[config.mk]
export PLATFORM = asap7
export DESIGN_NAME = pulse_train_tx
export DESIGN_NICKNAME = d
export VERILOG_FILES = /design/src/rtl/pulse_train_tx.sv
export SDC_FILE = /design/constraint.sdc
export NUM_CORES = 1
export LEC_CHECK = 0
export BUFFER_PORTS_ARGS = -buffer_cell BUFx2_ASAP7_75t_R
export CORE_MARGIN = 1
export CORE_UTILIZATION = 50
export CORNER = TC
export CTS_CLUSTER_DIAMETER = 40
export DETAILED_ROUTE_END_ITERATION = 10
export PLACE_DENSITY_LB_ADDON = 0.3
export SLEW_MARGIN = 20
export SYNTH_ARGS = -nofsm -noshare
export SYNTH_HDL_FRONTEND = slang
export SYNTH_SLANG_ARGS = --single-unit
[constraint.sdc]
# times in ps, capacitances in fF
create_clock -name clk -period 350 [get_ports clk]
set_clock_uncertainty 5 [all_clocks]
set_input_delay 35 -clock clk [delete_from_list [all_inputs] [get_ports clk]]
set_output_delay 35 -clock clk [all_outputs]
set_load 3 [all_outputs]
[src/rtl/pulse_train_tx.sv]
// Pulse-train source for the pulse-counting detectors: emits `count` one-cycle highs separated by `gap` lows.
// First pulse one cycle after start&ready; start is refused (ready=0) from accept until one cycle after done.
module pulse_train_tx #(
  parameter int CNT_W = 4,
  parameter int GAP_W = 4
) (
  input  logic             clk,
  input  logic             rst,
  input  logic             start,
  input  logic [CNT_W-1:0] count,
  input  logic [GAP_W-1:0] gap,
  output logic             ready,
  output logic             x_out,
  output logic             busy,
  output logic             done
);

  typedef enum logic [1:0] {
    IDLE  = 2'd0,
    PULSE = 2'd1,
    GAP   = 2'd2,
    DONE  = 2'd3
  } state_t;

  state_t           state;
  state_t           state_nxt;
  logic [CNT_W-1:0] remaining;
  logic [GAP_W-1:0] gap_reg;
  logic [GAP_W-1:0] gap_cnt;

  always_ff @(posedge clk or negedge rst) begin
    if (!rst) begin
      state <= IDLE;
    end else begin
      state <= state_nxt;
    end
  end

  always_comb begin
    state_nxt = state;
    case (state)
      IDLE: begin
        if (start) begin
          state_nxt = (count == '0) ? DONE : PULSE;
        end
      end
      PULSE: begin
        if (remaining == CNT_W'(1)) begin
          state_nxt = DONE;
        end else if (gap_reg == '0) begin
          state_nxt = PULSE;
        end else begin
          state_nxt = GAP;
        end
      end
      GAP: begin
        if (gap_cnt == GAP_W'(1)) begin
          state_nxt = PULSE;
        end
      end
      DONE: begin
        state_nxt = IDLE;
      end
      default: begin
        state_nxt = IDLE;
      end
    endcase
  end

  always_comb begin
    ready = (state == IDLE);
    x_out = (state == PULSE);
    busy  = (state == PULSE) || (state == GAP);
    done  = (state == DONE);
  end

  // Counters only ever step down from values >= 1, so they cannot wrap.
  always_ff @(posedge clk or negedge rst) begin
    if (!rst) begin
      remaining <= '0;
      gap_reg   <= '0;
      gap_cnt   <= '0;
    end else begin
      case (state)
        IDLE: begin
          if (start && (count != '0)) begin
            remaining <= count;
            gap_reg   <= gap;
          end
        end
        PULSE: begin
          remaining <= remaining - 1'b1;
          if ((remaining != CNT_W'(1)) && (gap_reg != '0)) begin
            gap_cnt <= gap_reg;
          end
        end
        GAP: begin
          gap_cnt <= gap_cnt - 1'b1;
        end
        default: begin
        end
      endcase
    end
  end

endmodule

==> results.toml, run 1 <==
[run_status]
outcome = "completed"

[final_layout]
nets = 139
n_antenna_cell = 0
layout-drive-gt1-share = 0.315
nFillCells = 146
syn2layout_area_growth_pct = 20.9

[pwr]
power_density_nw_per_um2 = 20500
internal_power_uw = 190
irDropWorstVdd_mv = 7.80
switching_power_uw = 140
power_frac_comb = 0.539
p_leak_nw = 9.70
p_sw_frac = 0.424
p_total_uw = 330
power_frac_clock = 0.102
p_seq_frac = 0.359

[setup_path]
start_kind = "register"
reg2reg_depth = 4
crit_chain = "INVx2 > NAND2x2 > INVx2 > OR2x2 > BUFx2"
critPathRequiredTime_ps = 310
critPathMaxStageDelay_ps = 97
timing.critical_path.mode_cell = "INVx2"
rrSetupSlack_ps = 91
rr_startpoint = "state[1]"
path_buf_inv = 3
crit_path_max_fanout = 11
crit_type = "register to output pin"
worst_setup_path_end_kind = "output pin"
slowest_stage = "DFFASRHQNx1"
worst_ep_arrival_time_ps = 282
timing.rr.end = "remaining[2]"
cp_top_family = "flip-flops"

[job]
cap_violations = 0

[sta]
tightestPinTransition_ps = 89.8
rsz0062_at_grt = "false"
fin_crit_ps = 322
slew_headroom = 0.719
fmax_mhz = 3100
setup_violations = 0
tns_ps = 0
final-max-slew-violation-count = 0
finalHoldViolations = 0
whs_ps = 3.23
post-route-period-util = 0.921

[synth]
syn_inst = 97
yosysWarnings = 1
async_reset_ff_frac = 1.00
synth-seq-cells = 14
synth_ff_type = "DFFASRHQNx1"
synth_area_leaders = "DFFASRHQNx1 40%, AO21x1 5.9%, AND3x1 5.3%, NOR2x1 4.6%, INVx1 3.9%"
ys_seq_area_frac = 0.398
synth_most_common_cell = "DFFASRHQNx1"
netlist_top_cells_count = "14 x DFFASRHQNx1, 12 x INVx1, 9 x AO21x1"
avgSynthCellArea_um2 = 0.137
synth_top_cell_by_area = "DFFASRHQNx1"
syn_area_um2 = 13.3
synth_cell_types = 32
synthDominantCellAreaShare = 0.398

[drt]
m4_wirelength_um = 17
postRouteAntennaNets = 0
via_per_inst = 5.96
post_drt_wl_per_cell_um = 1.47
vias = 972
firstDrtPassIters = 4
drt_wl_total_um = 240
m2_length_um = 92
drt_iter0_drc = 41
m3_length_um = 121
drc = 0

[global_routing]
grt_pass1_wl_um = 407
grt.total_usage = 0.0619
grt_max_degree = 15
grt_overflow = 0
grt_pass1_vias = 956

[floorplan]
io_pins = 15
dieArea_um2 = 51.3
start_util = 0.534
die_w_um = 7.16
core_um2 = 24.9
row_count = 18
fp.dieH_um = 7.16

[clock_network]
cts_tree = "built"
clk_pin_slew_ps = 26
clockBufferDepth = 2
numCtsBuffers = 3
numClockSinks = 14
root_buffer = "BUFx2"
clk_latency_ps = 42
postCtsResizedCells = 0
cts_setup_buffers = 0
htreeDepth = 1
ctsHoldBuffers = 1

[place]
dp_hpwl_um = 192
io_buffer_count = 14
place_congestion = 0.489

[min_path]
hp-class = "input pin to async pin"
[logic make-up (layout without fill, tap and decap cells)]
kind of cell | count (synthesis) | after routing | share of synthesized area
compound gates | 29 | 29 | 0.260
xor+xnor | 1 | 1 | 0.0120
buf+inv | 17 | 34 | 0.0788
flops | 14 | 14 | 0.398
other cells | 1 | 14 | 0.00328
simple gates | 35 | 35 | 0.247
[per-stage QoR]
stage / area, µm² / utilization / cells / worst slack (ps)
6_report: 16.1 / 0.646 / 163 / 27.8
3_5_place_dp: 15.6 / 0.627 / 158 / 81.5
5_1_grt: 16.1 / 0.646 / 163 / 20.2
2_1_floorplan: 13.9 / - / 110 / 130
3_3_place_gp: 15.6 / 0.627 / 158 / 85.5
4_1_cts: 16.1 / 0.646 / 163 / 29.9
[worst max path at each step]
stage | startpoint | cells after the start | endpoint
3_5_place_dp | state[0] | 5 | busy
4_1_cts | state[0] | 5 | busy
5_1_grt | state[0] | 5 | busy
3_3_place_gp | state[0] | 5 | busy
6_report | state[0] | 5 | busy
2_1_floorplan | state[1] | 5 | gap_cnt[3]
[power groups by stage]
stage	Clock [mW]	Combinational, mW	Sequential (mW)
floorplan	0	0.165	0.111
global placement	0	0.175	0.119
detailed placement	0	0.177	0.120
CTS	0.0343	0.178	0.118
global route	0.0354	0.186	0.121
finish	0.0335	0.178	0.118
[layer usage]
metal / GRT usage / vias to the layer above / part of all wire
M7: 0 / - / 0
M5: 0.0194 / 0 / 0.033
M4: 0.0232 / 9 / 0.071
M1: - / 390 / -
M3: 0.132 / 41 / 0.50
M6: 0 / 0 / 0
M2: 0.127 / 532 / 0.38
[cells in the final DEF (no fill, tap or decap), drive strengths merged, types with 3 or more instances in the layout]
cell,count
NOR2,7
AOI21,3
DFFASRHQN,14
BUF,20
OR3,3
TIEHI,14
OR4,3
AND3,9
AND2,5
AO221,3
INV,14
AND4,3
AO21,10
OA21,3
[layout make-up]
| type | count | area, µm² | area share |
|---|---|---|---|
| multi-input combinational | 65 | 6.93 | 0.430 |
| sequential | 14 | 5.31 | 0.329 |
| timing repair buffer | 16 | 1.18 | 0.0733 |
| tap | 36 | 1.05 | 0.0652 |
| inverter | 14 | 0.642 | 0.0398 |
| tie | 14 | 0.612 | 0.0380 |
| clock buffer | 4 | 0.394 | 0.0244 |
Power figures use the tool's default switching activity.
==> run 2: changes to the inputs <==
--- a/config.mk
+++ b/config.mk
@@ -6,6 +6,7 @@
 export NUM_CORES = 1
 export LEC_CHECK = 0
 export BUFFER_PORTS_ARGS = -buffer_cell BUFx2_ASAP7_75t_R
+export CORE_ASPECT_RATIO = 1.25
 export CORE_MARGIN = 1
 export CORE_UTILIZATION = 50
 export CORNER = TC
==> run 2 against run 1 <==
Compared with the run above:
- clock power fell by 28%
- critical path depth fell by 1
- count of clock-buffer cells in the layout fell by 1
- highest routed layer unchanged
==> results.toml, run 2 (same netlist as run 1, synthesis figures left out) <==
[drt]
via_per_inst = 5.99
drt_wl_total_um = 244
post_drt_wl_per_cell_um = 1.44
firstDrtPassIters = 2
drc = 0
postRouteAntennaNets = 0
vias = 1012
drt_iter0_drc = 45

[global_routing]
grt_overflow = 0
grt_max_degree = 15
grt_pass1_vias = 979
grt.total_usage = 0.0645
grt_pass1_wl_um = 416

[setup_path]
rrSetupSlack_ps = 100
slowest_stage = "DFFASRHQNx1"
timing.rr.end = "remaining[2]"
crit_chain = "INVx1 > AND2x2 > OR2x2 > BUFx2"
cp_top_family = "flip-flops"
rr_startpoint = "state[1]"
critPathMaxStageDelay_ps = 93
reg2reg_depth = 4
crit_type = "register to output pin"
worst_ep_arrival_time_ps = 262
crit_end = "busy"
worst_setup_path_end_kind = "output pin"
crit_path_max_fanout = 8
start_kind = "register"
path_buf_inv = 2
path_depth = 4
critPathRequiredTime_ps = 310
crit_path_start = "state[1]"

[sta]
fin_crit_ps = 302
post-route-period-util = 0.862
tightestPinTransition_ps = 81.7
setup_violations = 0
finalHoldViolations = 0
rsz0062_at_grt = "false"
tns_ps = 0
setup_slack_ps = 48.1
slew_headroom = 0.745
fmax_mhz = 3310
final-max-slew-violation-count = 0

[place]
io_buffer_count = 14
post-place-ws_ps = 99.6
placed_area_um2 = 15.9
dp_hpwl_um = 187
place_congestion = 0.475

[pwr]
internal_power_uw = 182
power_frac_clock = 0.075
p_leak_nw = 9.59
p_seq_frac = 0.356
irDropWorstVdd_mv = 8.69
switching_power_uw = 140
power_density_nw_per_um2 = 19900
power_frac_comb = 0.570
p_sw_frac = 0.435

[floorplan]
io_pins = 15
dieArea_um2 = 51.4
core_um2 = 26.0
die_w_um = 6.62
fp.dieH_um = 7.77
row_count = 21
start_util = 0.512

[final_layout]
most-common-layout-cells = "18 x BUFx2, 14 x DFFASRHQNx1, 14 x TIEHIx1"
syn2layout_area_growth_pct = 21.6
n_antenna_cell = 0
final_common_cell = "BUFx2"
final_util = 0.622
layout-drive-gt1-share = 0.315
nets = 140
final_area_um2 = 16.2

[clock_network]
cts_tree = "built"
ctsHoldBuffers = 1
clk_latency_ps = 43
numCtsBuffers = 3
htreeDepth = 1
clk_pin_slew_ps = 26
postCtsResizedCells = 0
clockBufferDepth = 2
cts_setup_buffers = 0
numClockSinks = 14
root_buffer = "BUFx2"

[run_status]
outcome = "completed"

[job]
cap_violations = 0

[min_path]
hp-class = "input pin to async pin"
## run 2: cell count changes in the layout (fill, tap and decap cells not counted)
cell / change
BUFx3: +1
BUFx8: -1
## run 2: power groups by stage
| stage | clock network [mW] | logic [mW] | registers, mW |
|---|---|---|---|
| after floorplan | 0 | 0.165 | 0.111 |
| after global placement | 0 | 0.181 | 0.115 |
| after detailed placement | 0 | 0.182 | 0.116 |
| after CTS | 0.0241 | 0.184 | 0.114 |
| after global routing | 0.0254 | 0.192 | 0.117 |
| final | 0.0241 | 0.183 | 0.115 |
## run 2: through the flow
stage               std cells  total power, mW  hold WS [ps]
global placement          165            0.296          37.8
floorplan                 110            0.275          8.84
finish                    169            0.322          2.92
global route              169            0.335          2.05
CTS                       169            0.322          3.38
detailed placement        165            0.298          38.1
## run 2: worst min path at each step
stage,startpoint,to,slack (ps),depth (start not counted)
global placement,rst,remaining[3],38,1
CTS,rst,gap_cnt[3],3,2
finish,rst,gap_cnt[0],3,2
detailed placement,rst,remaining[0],38,1
global route,gap[0],gap_reg[0],2,2
floorplan,rst,gap_cnt[0],9,0
## run 2: final cells by class
type / count / area, µm²
clock buffer: 3 / 0.219
fill: 152 / 9.83
inverter: 14 / 0.642
multi-input combinational: 65 / 6.93
sequential: 14 / 5.31
tap: 42 / 1.22
tie: 14 / 0.612
timing repair buffer: 17 / 1.27
## run 2: routing by layer
layer / routed length (µm) / global-route usage / share of wire
M2: 88 / 0.137 / 0.36
M6: 0 / 0 / 0
M5: 8 / 0.0226 / 0.033
M3: 125 / 0.132 / 0.51
M4: 21 / 0.0234 / 0.086
M7: 0 / 0 / 0
## run 2: worst reg2reg max path, stage by stage, from the launching register on
cell and delay (ps):
DFFASRHQNx1 93, AND2x2 37, AND3x2 49, AO32x1 36, AO21x1 17
==> run 3: changes to the inputs <==
--- a/config.mk
+++ b/config.mk
@@ -13,7 +13,7 @@
 export CTS_CLUSTER_DIAMETER = 40
 export DETAILED_ROUTE_END_ITERATION = 10
 export PLACE_DENSITY_LB_ADDON = 0.3
-export SLEW_MARGIN = 20
+export SLEW_MARGIN = 10
 export SYNTH_ARGS = -nofsm -noshare
 export SYNTH_HDL_FRONTEND = slang
 export SYNTH_SLANG_ARGS = --single-unit
==> constraint.sdc (replaced) <==
# times in ps, capacitances in fF
create_clock -name clk -period 270 [get_ports clk]
set_clock_uncertainty 5 [all_clocks]
set_input_delay 27 -clock clk [delete_from_list [all_inputs] [get_ports clk]]
set_output_delay 27 -clock clk [all_outputs]
set_load 3 [all_outputs]
==> run 3 against run 2 <==
Compared with the run above:
- critical path depth unchanged
- total power rose by 34%
- first-iteration DRC count shrank 73%
- register-to-register slack lost 84 ps
- hold slack better by 7.0 ps
- setup slack got worse by 34 ps
- routed wire length up 5.7%
- combinational power up 42%
- via count up 7.1%
- sequential power rose by 23%
- sequential cell count stayed put
- sequential share of layout area fell by 1.4 points
==> results.toml, run 3 (same netlist as run 1, synthesis figures left out) <==
[drt]
drc = 0
vias = 1084
m4_wirelength_um = 21
via_per_inst = 6.09
top_layer = "M5"
m2_length_um = 95
post_drt_wl_per_cell_um = 1.45
postRouteAntennaNets = 0
drt_wl_total_um = 258
drt_iter0_drc = 12
firstDrtPassIters = 3
m3_length_um = 134

[sta]
tightestPinTransition_ps = 62.5
fmax_mhz = 3910
final-max-slew-violation-count = 0
finalHoldViolations = 0
post-route-period-util = 0.948
setup_slack_ps = 13.9
tns_ps = 0
slew_headroom = 0.805
fin_crit_ps = 256
setup_violations = 0
whs_ps = 9.89
rsz0062_at_grt = "false"

[floorplan]
dieArea_um2 = 51.4
fp.dieH_um = 7.77
core_um2 = 26.0
io_pins = 15
start_util = 0.512
die_w_um = 6.62
row_count = 21

[clock_network]
root_buffer = "BUFx2"
numCtsBuffers = 3
cts_tree = "built"
clockBufferDepth = 2
clk_latency_ps = 42
numClockSinks = 14
htreeDepth = 1
clk_pin_slew_ps = 25

[final_layout]
syn2layout_area_growth_pct = 27.0
final_common_cell = "BUFx2"
layout.cells.non_filler = 178
nets = 149
n_antenna_cell = 0
final_util = 0.650
final_area_um2 = 16.9
most-common-layout-cells = "23 x BUFx2, 14 x DFFASRHQNx1, 14 x TIEHIx1"
layout-drive-gt1-share = 0.368

[setup_path]
start_kind = "register"
crit_type = "register to output pin"
worst_ep_arrival_time_ps = 224
reg2reg_depth = 5
crit_path_max_fanout = 8
worst_setup_path_end_kind = "output pin"
critPathRequiredTime_ps = 238

[place]
placed_area_um2 = 16.1
post-place-ws_ps = 39.6
place_congestion = 0.480
io_buffer_count = 14
placed_cells = 167
dp_hpwl_um = 194

[pwr]
p_leak_nw = 10.4
irDropWorstVdd_mv = 11.3
power_density_nw_per_um2 = 25500
p_total_uw = 432

[min_path]
hp-class = "input pin to register"
min_path_cells = 2

[run_status]
outcome = "completed"

[global_routing]
grt.total_usage = 0.0647
grt_max_degree = 15
grt_pass1_vias = 1013
grt_pass1_wl_um = 423
grt_overflow = 0

[job]
cap_violations = 0
run 3: repair_timing:
item	4_1_cts	5_1_grt
hold buffers	6	0
resized for setup	1	0
pin swaps	0	1
setup buffers	0	2
setup endpoints to repair	1	1
endpoints found under the hold margin	18	0
run 3: area by class of cell:
type,count,area [µm²]
clock buffer,3,0.219
fill,134,9.10
inverter,14,0.656
multi-input combinational,65,6.93
sequential,14,5.31
tap,42,1.22
tie,14,0.612
timing repair buffer,26,1.98
run 3: path summary, 6_finish.rpt:
path	startpoint	slack [ps]	endpoint
worst min register to register	gap_cnt[3]	72	gap_cnt[3]
worst max register to register	state[1]	16	remaining[2]
min in group asynchronous	rst	12	gap_reg[0]
worst min-delay path	count[1]	10	remaining[1]
worst max-delay path	state[1]	14	ready
max in group asynchronous	rst	229	remaining[0]
run 3: per-layer routing:
metal | up-vias | track usage
M1 | 409 | -
M2 | 597 | 0.136
M3 | 64 | 0.136
M4 | 14 | 0.0201
M5 | 0 | 0.0226
M6 | 0 | 0
M7 | - | 0
run 3: report_power, final:
group,leakage (nW),switching [mW],internal (mW)
registers,2.41,0.0366,0.106
clock network,0.205,0.0190,0.0115
logic,7.82,0.130,0.130
total,10.4,0.185,0.247
run 3: worst max-delay path, stage by stage (launching register included):
cell and delay (ps):
DFFASRHQNx1 78, BUFx3 30, BUFx3 25, AND2x2 24
BUFx2 23
